===== src/rtl/kros_pkg.sv =====
// Shared definitions for the pattern stepper: index widths, ROM address
// width, the press-repeater state encoding and a counter-width helper.
package kros_pkg;

    localparam int SEQ_BITS  = 6;
    localparam int STEP_BITS = 4;
    localparam int ADDR_W    = SEQ_BITS + STEP_BITS;

    typedef enum logic [1:0] {
        RPT_IDLE   = 2'd0,
        RPT_HOLD   = 2'd1,
        RPT_REPEAT = 2'd2
    } rpt_state_t;

    // Width of a counter that has to hold values up to max(hold, repeat)-1.
    // Never narrower than one bit, so tiny simulation settings still elaborate.
    function automatic int cnt_width(input int hold_cyc, input int repeat_cyc);
        int m;
        m = (hold_cyc > repeat_cyc) ? hold_cyc : repeat_cyc;
        if (m < 2) begin
            return 1;
        end
        return $clog2(m);
    endfunction

endpackage


===== src/rtl/press_repeater.sv =====
// Press detector with auto-repeat for one debounced, active-low pushbutton.
// Emits a one-cycle event on the press, again after the button has been
// held for HOLD_CYC cycles, and then every REPEAT_CYC cycles while held.
module press_repeater
    import kros_pkg::*;
#(
    parameter int HOLD_CYC   = 25000000,
    parameter int REPEAT_CYC = 5000000
) (
    input  logic CLK_50,
    input  logic reset_n,
    input  logic pb_n,
    output logic evt
);

    localparam int               CNT_W       = cnt_width(HOLD_CYC, REPEAT_CYC);
    localparam logic [CNT_W-1:0] HOLD_LAST   = CNT_W'(HOLD_CYC - 1);
    localparam logic [CNT_W-1:0] REPEAT_LAST = CNT_W'(REPEAT_CYC - 1);

    rpt_state_t       state_q;
    rpt_state_t       state_d;
    logic [CNT_W-1:0] cnt_q;
    logic [CNT_W-1:0] cnt_d;
    logic             evt_q;
    logic             evt_d;

    // pb_hist_q is the previous sample (released after reset). armed_q only
    // sets once the button has been seen released, so a button held across
    // reset cannot look like a fresh 1->0 edge when reset lets go.
    logic pb_hist_q;
    logic armed_q;
    logic pressed;
    logic fall;

    assign pressed = ~pb_n;
    assign fall    = armed_q & pb_hist_q & ~pb_n;
    assign evt     = evt_q;

    // Button history and arming flag.
    always_ff @(posedge CLK_50 or negedge reset_n) begin
        if (!reset_n) begin
            pb_hist_q <= 1'b1;
            armed_q   <= 1'b0;
        end else begin
            pb_hist_q <= pb_n;
            if (pb_n) begin
                armed_q <= 1'b1;
            end
        end
    end

    // Repeat FSM state, hold/repeat counter and registered event output.
    always_ff @(posedge CLK_50 or negedge reset_n) begin
        if (!reset_n) begin
            state_q <= RPT_IDLE;
            cnt_q   <= '0;
            evt_q   <= 1'b0;
        end else begin
            state_q <= state_d;
            cnt_q   <= cnt_d;
            evt_q   <= evt_d;
        end
    end

    // Next state: press starts the hold timer, hold expiry starts repeating,
    // any release drops straight back to idle without an event.
    always_comb begin
        state_d = state_q;
        cnt_d   = cnt_q;
        evt_d   = 1'b0;
        case (state_q)
            RPT_IDLE: begin
                if (fall) begin
                    evt_d   = 1'b1;
                    cnt_d   = '0;
                    state_d = RPT_HOLD;
                end
            end
            RPT_HOLD: begin
                if (!pressed) begin
                    cnt_d   = '0;
                    state_d = RPT_IDLE;
                end else if (cnt_q == HOLD_LAST) begin
                    evt_d   = 1'b1;
                    cnt_d   = '0;
                    state_d = RPT_REPEAT;
                end else begin
                    cnt_d = cnt_q + 1'b1;
                end
            end
            RPT_REPEAT: begin
                if (!pressed) begin
                    cnt_d   = '0;
                    state_d = RPT_IDLE;
                end else if (cnt_q == REPEAT_LAST) begin
                    evt_d = 1'b1;
                    cnt_d = '0;
                end else begin
                    cnt_d = cnt_q + 1'b1;
                end
            end
            default: begin
                cnt_d   = '0;
                state_d = RPT_IDLE;
            end
        endcase
    end

endmodule


===== src/rtl/pattern_stepper.sv =====
// Pattern-ROM address generator: up/down buttons (with auto-repeat) pick the
// sequence, the throttle tick walks the step within it, and the combined
// {sequence, step} is re-registered as the ROM read address.
module pattern_stepper
    import kros_pkg::*;
#(
    parameter int HOLD_CYC   = 25000000,
    parameter int REPEAT_CYC = 5000000,
    parameter int STEP_LAST  = 15
) (
    input  logic                 CLK_50,
    input  logic                 reset_n,
    input  logic                 step_tick,
    input  logic                 run_en,
    input  logic                 pb_seq_up,
    input  logic                 pb_seq_dn,
    output logic [ADDR_W-1:0]    rom_addr,
    output logic [SEQ_BITS-1:0]  seq_num,
    output logic [STEP_BITS-1:0] step_num,
    output logic                 wrap_pulse
);

    localparam logic [STEP_BITS-1:0] STEP_LAST_V = STEP_BITS'(STEP_LAST);

    // Sequence index moves by one in either direction; the natural
    // SEQ_BITS-wide overflow gives the 63->0 and 0->63 wrap.
    function automatic logic [SEQ_BITS-1:0] seq_next(input logic [SEQ_BITS-1:0] cur,
                                                     input logic                up);
        return up ? (cur + 1'b1) : (cur - 1'b1);
    endfunction

    // Step index advances and returns to zero after STEP_LAST.
    function automatic logic [STEP_BITS-1:0] step_next(input logic [STEP_BITS-1:0] cur);
        return (cur == STEP_LAST_V) ? '0 : (cur + 1'b1);
    endfunction

    logic                 ev_up;
    logic                 ev_dn;
    logic                 seq_chg;

    logic [SEQ_BITS-1:0]  seq_d;
    logic [STEP_BITS-1:0] step_d;
    logic                 wrap_d;

    logic [SEQ_BITS-1:0]  seq_p0;
    logic [STEP_BITS-1:0] step_p0;
    logic                 wrap_p0;
    logic [ADDR_W-1:0]    rom_addr_p1;

    press_repeater #(
        .HOLD_CYC   (HOLD_CYC),
        .REPEAT_CYC (REPEAT_CYC)
    ) u_rpt_up (
        .CLK_50  (CLK_50),
        .reset_n (reset_n),
        .pb_n    (pb_seq_up),
        .evt     (ev_up)
    );

    press_repeater #(
        .HOLD_CYC   (HOLD_CYC),
        .REPEAT_CYC (REPEAT_CYC)
    ) u_rpt_dn (
        .CLK_50  (CLK_50),
        .reset_n (reset_n),
        .pb_n    (pb_seq_dn),
        .evt     (ev_dn)
    );

    // Opposing events in the same cycle cancel, so only a lone event counts.
    assign seq_chg = ev_up ^ ev_dn;

    // Counter next state: a sequence change wins over a coincident tick,
    // restarts the step at zero and suppresses the wrap pulse.
    always_comb begin
        seq_d  = seq_p0;
        step_d = step_p0;
        wrap_d = 1'b0;
        if (seq_chg) begin
            seq_d  = seq_next(seq_p0, ev_up);
            step_d = '0;
        end else if (step_tick && run_en) begin
            step_d = step_next(step_p0);
            wrap_d = (step_p0 == STEP_LAST_V);
        end
    end

    // ---- stage p0: sequence/step counters and wrap strobe ----
    // Counter registers.
    always_ff @(posedge CLK_50 or negedge reset_n) begin
        if (!reset_n) begin
            seq_p0  <= '0;
            step_p0 <= '0;
            wrap_p0 <= 1'b0;
        end else begin
            seq_p0  <= seq_d;
            step_p0 <= step_d;
            wrap_p0 <= wrap_d;
        end
    end

    // ---- stage p1: ROM address register, one cycle behind the counters ----
    // Address register so the ROM sees a clean, glitch-free address.
    always_ff @(posedge CLK_50 or negedge reset_n) begin
        if (!reset_n) begin
            rom_addr_p1 <= '0;
        end else begin
            rom_addr_p1 <= {seq_p0, step_p0};
        end
    end

    assign seq_num    = seq_p0;
    assign step_num   = step_p0;
    assign wrap_pulse = wrap_p0;
    assign rom_addr   = rom_addr_p1;

endmodule

===== config.mk =====
export PLATFORM = ihp-sg13g2
export DESIGN_NAME = pattern_stepper
export DESIGN_NICKNAME = d
export VERILOG_FILES = /design/src/rtl/kros_pkg.sv /design/src/rtl/press_repeater.sv /design/src/rtl/pattern_stepper.sv
export SDC_FILE = /design/constraint.sdc
export NUM_CORES = 1
export LEC_CHECK = 0
export BUFFER_PORTS_ARGS = -buffer_cell sg13g2_buf_2
export CAP_MARGIN = 30
export CORE_MARGIN = 20
export CORE_UTILIZATION = 50
export CTS_BUF_LIST = sg13g2_buf_2 sg13g2_buf_4 sg13g2_buf_8
export CTS_CLUSTER_DIAMETER = 30
export CTS_CLUSTER_SIZE = 5
export DETAILED_ROUTE_END_ITERATION = 12
export GPL_ROUTABILITY_DRIVEN = 0
export PLACE_DENSITY = 0.77
export SYNTH_ARGS = -nofsm -noshare
export SYNTH_HDL_FRONTEND = slang
export SYNTH_HIERARCHICAL = 1
export SYNTH_SLANG_ARGS = --single-unit

===== constraint.sdc =====
create_clock -name CLK_50 -period 1.51 [get_ports CLK_50]
set_clock_uncertainty 0.05 [all_clocks]
set_input_delay 0.302 -clock CLK_50 [delete_from_list [all_inputs] [get_ports CLK_50]]
set_output_delay 0.302 -clock CLK_50 [all_outputs]
set_load 0.1 [all_outputs]

==> metrics.txt, run 1 <==
post-route setup TNS 0 ns; final setup violation count 0; Yosys reg bits 81; placed cells 499; max incr delay on CP 0.22 ns; crit start category flop; Via Count 3,427; most frequent cell after synthesis dfrbpq_1; Pleak 406 nW; switching portion of total power 0.267; ANT nets after route 0; post-synth cell types 35; crit path max-delay cell type dfrbpq_1; Clk pwr share 0.246; register share of total power 0.568; Buf/Inv on CP 2; area grow syn2layout 12.3%; fin nets 526; P_int 0.00423 W; Clock Latency Late Sink 0.34 ns; worst setup margin 0.114 ns; DR pass1 iterations 4; Power Dens Cells 676 nW/um^2; largest net degree at the start of global routing 17; CTS tree done; total CTS buffers 17; CP Cell Sequence nand4_1 > buf_1 > nor3_2 > buf_1 > nand4_1 > xor2_1 > nor2_1; CTS clk-pin slew, worst paths 0.04 ns; max-cap violations 0; NetSw 0.00154 W; antenna violations before repair 0; CP delay by family, top simple AND/OR/NAND/NOR gates; crit path time final 1.40 ns; CP arrival 1.56 ns; CTS Hold Buffers Added 0; number of DRC markers in iteration 0 157; Initial Util 0.527; post-route worst hold slack 0.0824 ns; crit path capture type flop; row count 31; kind of critical path flop to flop; share of post-route cells with drive strength above 1 0.122; Fmax 716 MHz; IO Count 27; # clock sinks 81; violated checks fanout limit; CORE AREA 14,400 um^2; dpl ws 0.105 ns; Final Max Slew Viols 0; Final Hold Violating Endpoints 0; max-fanout violation count 1; Tcrit/Tclk final 0.925; I/O Buffers 26; top cell type's share of synthesized area 0.522; Post-Syn Nets 446; top cells by count, synth dfrbpq_1 (81), nor2_1 (55), nand2_1 (29), o21ai_1 (28), nand4_1 (27); global-route wire length before repair 20.0 mm; Gate Count Post-Synth 440; sequential area share after synthesis 0.522; Comb pwr share 0.186; Final Util 0.592; area leader, netlist dfrbpq_1; routed wire length 12.3 mm; CTS HTree Levels 4; worst vdd ir 0.00922 V; Hold Crit Class input pin to flop; # DRC 0; antenna diode instance count 0; die height 163 um; final non-filler cell total 533; Die Width 163 um; CP max FO 5; RSZ-0062 raised after global routing false; die area 26,700 um^2; Syn. warnings 5; slew of the pin with the lowest slew margin 0.367 ns; vias per cell 6.43; CTS Root Cell buf_4; wire per inst 23.0 um; Netlist Area Pre-Place 7600 um^2; status complete, but fails checks; Well Taps 0; max_slew headroom 0.854; vias in the first global route 3,391; WP data required 1.68 ns; GRT overflow 0; Main synth FF type dfrbpq_1; Avg Cell Area, Syn 17.3 um^2; HPWL after detailed placement 9.17 mm; All-Layer GR Usage 0.0649; clock buffer depth 2; dominant cells by area after synthesis dfrbpq_1 (52%), nor2_1 (5.3%), xor2_1 (4.4%)
[area by class of cell]
cell class	instances	area (um^2)
clock inverter	15	81.6
sequential	81	3970
fill	773	5870
timing repair buffer	75	631
clock buffer	17	392
inverter	15	81.6
multi-input combinational	330	3370
[metrics by stage]
stage / total power [W] / area [um^2]
2_1_floorplan: 0.00413 / 7600
3_3_place_gp: 0.00438 / 8040
3_5_place_dp: 0.00440 / 8040
4_1_cts: 0.00582 / 8510
5_1_grt: 0.00598 / 8530
6_report: 0.00577 / 8530
[power by group through the flow]
stage / Sequential [W] / Clock (W) / Combinational (W)
finish: 0.00328 / 0.00142 / 0.00107
global route: 0.00330 / 0.00155 / 0.00113
CTS: 0.00328 / 0.00145 / 0.00109
detailed placement: 0.00331 / 0 / 0.00109
global placement: 0.00330 / 0 / 0.00107
floorplan: 0.00394 / 0 / 0.000188
[path summary, 6_finish.rpt]
path	startpoint	to	depth (start not counted)	slack (ns)
hold / removal	pb_seq_up	u_rpt_up/state_q[1]	2	0.08
hold reg to reg	step_num[3]	rom_addr[3]	0	0.17
setup reg to reg	u_rpt_dn/cnt_q[6]	u_rpt_dn/cnt_q[17]	7	0.11
setup / recovery	u_rpt_dn/cnt_q[6]	u_rpt_dn/cnt_q[17]	7	0.11
min in group asynchronous	reset_n	u_rpt_up/cnt_q[3]	1	0.18
max in group asynchronous	reset_n	u_rpt_dn/cnt_q[15]	3	0.85
[placed cells by master, fill, tap and decap left out, types with 12 or more instances in the layout]
master    count
nand2b_1     19
dfrbpq_1     81
buf_1        43
xnor2_1      20
nand4_1      27
a21oi_1      21
inv_1        30
buf_2        30
nor2_1       55
o21ai_1      28
buf_8        18
nand3_1      17
nor3_1       12
xor2_1       23
nand2_1      29
[sequential cells by signal, indices dropped and copies added (netlist names)]
signal / count
rom_addr: 10
u_rpt_dn/evt: 1
step_num: 4
wrap_pulse: 1
u_rpt_up/evt: 1
u_rpt_dn/pb_hist_q: 1
u_rpt_dn/cnt_q: 25
u_rpt_dn/state_q: 2
u_rpt_up/armed_q: 1
u_rpt_up/pb_hist_q: 1
u_rpt_up/state_q: 2
seq_num: 6
u_rpt_dn/armed_q: 1
u_rpt_up/cnt_q: 25
[per-layer routing]
layer	vias up	wire length, um	track usage
Metal1	1772	-	-
Metal2	1576	6710	0.170
Metal3	79	5150	0.0982
Metal4	0	411	0
Metal5	-	0	0
[what timing repair did]
action	4_1_cts	5_1_grt
setup buffers	0	2
setup endpoints to repair	0	7
resized for setup	0	1
[kinds of logic (layout without fill, tap and decap cells)]
| kind of cell | count (synthesis) | in the layout | synth area share |
|---|---|---|---|
| simple gates | 223 | 223 | 0.279 |
| flops | 81 | 81 | 0.522 |
| compound gates | 63 | 63 | 0.0810 |
| xor+xnor | 43 | 43 | 0.0822 |
| buf+inv | 29 | 122 | 0.0332 |
| mux | 1 | 1 | 0.00239 |
No activity file was read; power rests on OpenSTA's default activity.
==> run 2: changes to the inputs <==
Clock period 1.51 ns to 1.7 ns, I/O delays scaled along.
==> run 2 against run 1 <==
  * The run still ends with fanout limit unresolved
  * Critical path depth fell by 2
  * Die area did not move
  * Hold slack improved by 0.042 ns
  * Wire length rose by 0.29%
  * Flip-flop and latch count did not move
  * Setup slack improved by 0.028 ns
  * Fmax fell by 10%
  * First-iteration DRC count fell by 11%
  * Critical path type unchanged
  * Critical endpoint is now u_rpt_up/cnt_q[24]
  * Largest cell class unchanged
  * Highest routed layer unchanged
==> metrics.txt, run 2 (same netlist as run 1, synthesis figures left out) <==
status complete, but fails checks; violated checks fanout limit; Power Dens Cells 611 nW/um^2 (-9.6%); WP data required 1.84 ns (+0.16 ns); Post-CTS Setup Bufs 0 (unchanged); max-cap violations 0 (unchanged); fin nets 506 (-3.8%); number of DRC markers in iteration 0 140 (-11%); kind of critical path flop to flop; global-route wire length before repair 20.5 mm (+2.7%); commonest cells after routing, fill and taps aside dfrbpq_1 (81), nor2_1 (55), inv_1 (30); Final Hold Violating Endpoints 0 (unchanged); hold depth 2 (unchanged); Initial Util 0.527 (unchanged); I/O Buffers 26 (unchanged); clock buffer depth 2 (unchanged); Hold Crit Class input pin to flop; Metal2 wire length 6.80 mm (+1.4%); CTS Root Cell buf_4; routed wire length 12.3 mm (+0.29%); CP max FO 7 (+2); post-route setup TNS 0 ns (unchanged); CTS Hold Buffers Added 0 (unchanged); Final Util 0.580 (-0.0123); P_int 0.00375 W (-11%); CTS HTree Levels 4 (unchanged); Tcrit/Tclk final 0.917 (-0.00792); CORE AREA 14,400 um^2 (unchanged); GRT overflow 0 (unchanged); All-Layer GR Usage 0.0664 (+0.00150); row count 31 (unchanged); max-fanout violation count 1 (unchanged); antenna diode instance count 0 (unchanged); share of post-route cells with drive strength above 1 0.117 (-0.00499); vias per cell 6.61 (+2.9%); HPWL after detailed placement 9.23 mm (+0.66%); die height 163 um (unchanged); largest net degree at the start of global routing 17 (unchanged); total CTS buffers 17 (unchanged); NetSw 0.00136 W (-12%); register share of total power 0.571 (+0.003); placed cells 481 (-3.6%); most common cell after layout, fill and taps aside dfrbpq_1; crit start category flop; area grow syn2layout 9.96%; Clock Latency Late Sink 0.33 ns (about the same); area post-placement 7880 um^2 (-2.0%); Worst R2R Path Depth 5 (-2); CTS tree done; crit path capture type flop; ANT nets after route 0 (unchanged); design area 8350 um^2 (-2.1%); Pleak 422 nW (+3.9%); crit path time final 1.56 ns (+0.162 ns); # DRC 0 (unchanged); CP arrival 1.70 ns (+0.14 ns); Power Total 0.00511 W (-11%); # clock sinks 81 (unchanged); Metal4 wire length 467 um (+14%); die area 26,700 um^2 (unchanged); PostCTS Resize Cnt 0 (unchanged); Comb pwr share 0.184 (-0.002); worst vdd ir 0.00866 V (-6.0%); antenna violations before repair 0 (unchanged); DR pass1 iterations 4 (unchanged); Die Width 163 um (unchanged); IO Count 27 (unchanged); Metal3 WL 5.03 mm (-2.3%); Final Max Slew Viols 0 (unchanged); max_slew headroom 0.857 (+0.00363); fill count 752 (-2.7%); RSZ-0062 raised after global routing false; switching portion of total power 0.266 (-0.000564); Fmax 642 MHz (-10%); slew of the pin with the lowest slew margin 0.358 ns (-0.00910 ns); final setup violation count 0 (unchanged); Via Count 3,393 (-0.99%); CTS clk-pin slew, worst paths 0.04 ns (about the same); Well Taps 0 (unchanged); Clk pwr share 0.245 (about the same); final non-filler cell total 513 (-3.8%); wire per inst 24.0 um (+4.2%); vias in the first global route 3,353 (-1.1%)
-- run 2: changes by cell type in the layout (fill, tap and decap cells not counted), sizes merged --
cell  delta
buf     -20
-- run 2: layout make-up --
class,count,area [um^2],share of cell area
flip-flops and latches,81,3970,0.475
multi-input cells,330,3370,0.404
repair buffers,55,454,0.0543
clock buffers,17,392,0.0469
clock inverters,15,81.6,0.00978
inverters,15,81.6,0.00978
-- run 2: final timing paths --
kind                                        start  slack (ns)                  end
worst min register to register        step_num[3]        0.18          rom_addr[3]
max in group asynchronous                 reset_n        0.92     u_rpt_dn/armed_q
min in group asynchronous                 reset_n        0.17   u_rpt_up/cnt_q[20]
worst min-delay path                    pb_seq_up        0.12  u_rpt_up/state_q[1]
worst max register to register  u_rpt_up/cnt_q[6]        0.14   u_rpt_up/cnt_q[24]
worst max-delay path            u_rpt_up/cnt_q[6]        0.14   u_rpt_up/cnt_q[24]
-- run 2: per-stage QoR --
step	setup slack [ns]	hold WS, ns
final	0.142	0.124
after global placement	0.208	0.168
after CTS	0.134	0.104
after floorplan	0.452	0.222
after detailed placement	0.180	0.168
after global routing	0.00646	0.0889
-- run 2: power groups by stage --
stage	logic, W	registers, W	clock network, W
detailed placement	0.000951	0.00295	0
floorplan	0.000167	0.00350	0
finish	0.000940	0.00292	0.00125
global placement	0.000941	0.00294	0
CTS	0.000953	0.00292	0.00128
global route	0.000984	0.00294	0.00137
-- run 2: critical path, cell delays in order (launching register included) --
cell and delay [ns]:
dfrbpq_1 0.22, nand4_1 0.31, nor4_2 0.24, nand3_1 0.29, or3_1 0.23, a21oi_1 0.09
-- run 2: routing by layer --
metal,share of wire,up-vias,track usage
Metal1,-,1739,-
Metal2,0.55,1554,0.180
Metal3,0.41,100,0.0958
Metal4,0.038,0,0
Metal5,0,-,0
==> run 3: changes to the inputs <==
--- a/config.mk
+++ b/config.mk
@@ -19,3 +19,2 @@
 export SYNTH_HDL_FRONTEND = slang
-export SYNTH_HIERARCHICAL = 1
 export SYNTH_SLANG_ARGS = --single-unit
==> constraint.sdc (replaced) <==
create_clock -name CLK_50 -period 2 [get_ports CLK_50]
set_clock_uncertainty 0.05 [all_clocks]
set_input_delay 0.1 -clock CLK_50 [delete_from_list [all_inputs] [get_ports CLK_50]]
set_output_delay 0.1 -clock CLK_50 [all_outputs]
set_load 0.1 [all_outputs]
==> run 3 against run 2 <==
  * Core utilization fell by 0.86 points
  * Sequential power fell by 13%
  * The flow still finishes with violations (fanout limit)
  * Flip-flop and latch count did not move
  * Critical path type unchanged
  * Cell count fell by 4.7%
  * Synthesized cell count fell by 1.4%
  * Largest cell class unchanged
  * Via count fell by 5.7%
  * Critical endpoint is now u_rpt_up.cnt_q[20]
  * Wire length fell by 11%
  * Hold slack got worse by 0.11 ns
==> metrics.txt, run 3 <==
Clock Latency Late Sink 0.33 ns (about the same); Avg Cell Area, Syn 17.3 um^2 (about the same); RSZ-0062 raised after global routing false; Tcrit/Tclk final 0.799 (-0.118); HPWL after detailed placement 8.08 mm (-13%); Die Width 162 um (-0.50%); Worst R2R Path Depth 6 (+1); P_int 0.00326 W (-13%); crit path capture type flop; CP most frequent cell and4_1; global-route wire length before repair 18.2 mm (-11%); switching portion of total power 0.278 (+0.0119); Via Count 3,198 (-5.7%); Well Taps 0 (unchanged); share of post-route cells with drive strength above 1 0.100 (-0.0168); CTS clk-pin slew, worst paths 0.03 ns (about the same); PostCTS Resize Cnt 0 (unchanged); Syn. warnings 1 (-4); Pleak 426 nW (+0.81%); die area 26,400 um^2 (-1.0%); All-Layer GR Usage 0.0588 (-0.00757); CTS tree done; fill count 749 (-0.40%); crit start category flop; mux cell area share after synthesis 0.00968 (+0.00729); post-route setup TNS 0 ns (unchanged); DR pass1 iterations 4 (unchanged); final non-filler cell total 489 (-4.7%); Metal4 wire length 370 um (-21%); CORE AREA 14,300 um^2 (-0.78%); # DRC 0 (unchanged); placed cells 453 (-5.8%); Hold Crit Start run_en; commonest cells after routing, fill and taps aside dfrbpq_1 (81), nor2_1 (38), nand2_1 (32), o21ai_1 (32), a21oi_1 (29); Power Dens Cells 553 nW/um^2 (-9.6%); Metal2 wire length 5.87 mm (-14%); Comb pwr share 0.202 (+0.018); slew of the pin with the lowest slew margin 0.442 ns (+0.0839 ns); I/O Buffers 26 (unchanged); xor-xnor portion of the synthesized cell area 0.0697 (-0.0125); CTS Hold Buffers Added 3 (+3); IO Count 27 (unchanged); most common cell after layout, fill and taps aside dfrbpq_1; sequential area share after synthesis 0.529 (+0.00695); number of DRC markers in iteration 0 206 (+47%); antenna diode instance count 0 (unchanged); Compound-Gate Fraction of Synth Area 0.0966 (+0.0156); Hold Crit Class input pin to flop; CTS HTree Levels 4 (unchanged); reg-to-reg critical path startpoint u_rpt_up.cnt_q[0]; CP max FO 8 (+1); worst vdd ir 0.0103 V (+19%); post-synth cell types 30 (-14%); CP delay by family, top simple AND/OR/NAND/NOR gates; uppermost layer routed Metal4; top cells by count, synth dfrbpq_1 (81), nor2_1 (38), nand2_1 (32), o21ai_1 (32), a21oi_1 (29); post-synthesis simple-gate area fraction 0.248 (-0.0304); ANT nets after route 0 (unchanged); Final Max Slew Viols 0 (unchanged); Clk pwr share 0.236 (-0.009); crit path max-delay cell type nand4_1; dominant cells by area after synthesis dfrbpq_1 (53%), o21ai_1 (3.9%), nor2_1 (3.7%); kind of critical path flop to flop; fin nets 482 (-4.7%); Post-Syn Nets 440 (-1.3%); top cell type's share of synthesized area 0.529 (+0.00695); CP arrival 1.75 ns (+0.05 ns); Netlist Area Pre-Place 7500 um^2 (-1.3%); largest family of logic cells by synthesized area simple AND/OR/NAND/NOR gates; max-fanout violation count 1 (unchanged); Initial Util 0.525 (-0.00283); # clock sinks 81 (unchanged); max-cap violations 0 (unchanged); GRT overflow 0 (unchanged); CP Cell Sequence and4_1 > and4_1 > nand4_1 > buf_1 > or3_1 > a21oi_2; r2r endpoint u_rpt_up.cnt_q[20]; Gate Count Post-Synth 434 (-1.4%); status complete, but fails checks; Worst Hold Path EP step_num[0]; max incr delay on CP 0.30 ns (about the same); CTS Root Cell buf_4; Buf/Inv on CP 1 (+1); final setup violation count 0 (unchanged); hold depth 4 (+2); most frequent cell after synthesis dfrbpq_1; row count 31 (unchanged); Yosys reg bits 81 (unchanged); routed wire length 10.9 mm (-11%); max_slew headroom 0.824 (-0.0334); largest net degree at the start of global routing 17 (unchanged); die height 162 um (-0.50%); vias in the first global route 3,160 (-5.8%); clock buffer depth 2 (unchanged); violated checks fanout limit; Metal3 WL 4.69 mm (-6.8%); WP data required 2.15 ns (+0.31 ns); Main synth FF type dfrbpq_1; vias per cell 6.54 (-1.1%); NetSw 0.00125 W (-7.7%); r2r setup slk 0.40 ns (+0.26 ns); area grow syn2layout 8.91%; antenna violations before repair 0 (unchanged); crit path time final 1.60 ns (+0.0388 ns); total CTS buffers 17 (unchanged); area leader, netlist dfrbpq_1; wire per inst 22.3 um (-6.8%); register share of total power 0.562 (-0.009); Final Hold Violating Endpoints 0 (unchanged); Post-CTS Setup Bufs 0 (unchanged); Fmax 626 MHz (-2.4%)
-- run 3: tightest hold or removal path, stage by stage --
cell and delay [ns]:
buf_2 0.06, and2_1 0.10, xnor2_1 0.08, nor2_1 0.03
-- run 3: through the flow --
step                      utilization  instance area, um^2  worst slack, ns  hold slack, ns  total power (W)
after floorplan                     -                 7500            0.601           0.147          0.00328
after global placement          0.534                 7620            0.454           0.160          0.00347
after detailed placement        0.534                 7620            0.409           0.160          0.00348
after CTS                       0.570                 8150            0.407         0.00318          0.00455
after global routing            0.571                 8160            0.232         0.00302          0.00466
final                           0.571                 8160            0.403          0.0180          0.00451
-- run 3: worst max path at each step --
stage,from,endpoint,slack [ns],cells after the start
after floorplan,u_rpt_up.cnt_q[0],u_rpt_up.cnt_q[23],0.60,9
after CTS,u_rpt_up.cnt_q[0],u_rpt_up.cnt_q[20],0.41,6
after global placement,u_rpt_up.cnt_q[0],u_rpt_up.cnt_q[22],0.45,6
final,u_rpt_up.cnt_q[0],u_rpt_up.cnt_q[20],0.40,6
after global routing,u_rpt_up.cnt_q[19],u_rpt_up.cnt_q[13],0.23,5
after detailed placement,u_rpt_up.cnt_q[0],u_rpt_up.cnt_q[22],0.41,6
-- run 3: power groups by stage --
stage               registers [W]  clock network, W  logic, W
floorplan                 0.00305                 0  0.000224
global placement          0.00256                 0  0.000910
detailed placement        0.00256                 0  0.000915
CTS                       0.00254           0.00109  0.000920
global route              0.00256           0.00115  0.000958
finish                    0.00254           0.00107  0.000911
-- run 3: kinds of logic (layout without fill, tap and decap cells) --
kind of cell | count (synthesis) | count (layout)
mux | 4 | 4
xor+xnor | 36 | 36
compound gates | 74 | 74
flops | 81 | 81
simple gates | 197 | 197
buf+inv | 42 | 97
-- run 3: metal layers --
metal   GRT usage  up-vias
Metal1          -     1670
Metal2      0.151     1449
Metal3     0.0910       79
Metal4          0        0
Metal5          0        -
-- run 3: layout make-up --
type                    instances  area [um^2]  share of cell area
clock buffers                  17          392              0.0480
clock inverters                15         81.6              0.0100
flip-flops and latches         81         3970               0.486
multi-input cells             311         3180               0.390
repair buffers                 55          486              0.0596
inverters                      10         54.4             0.00667
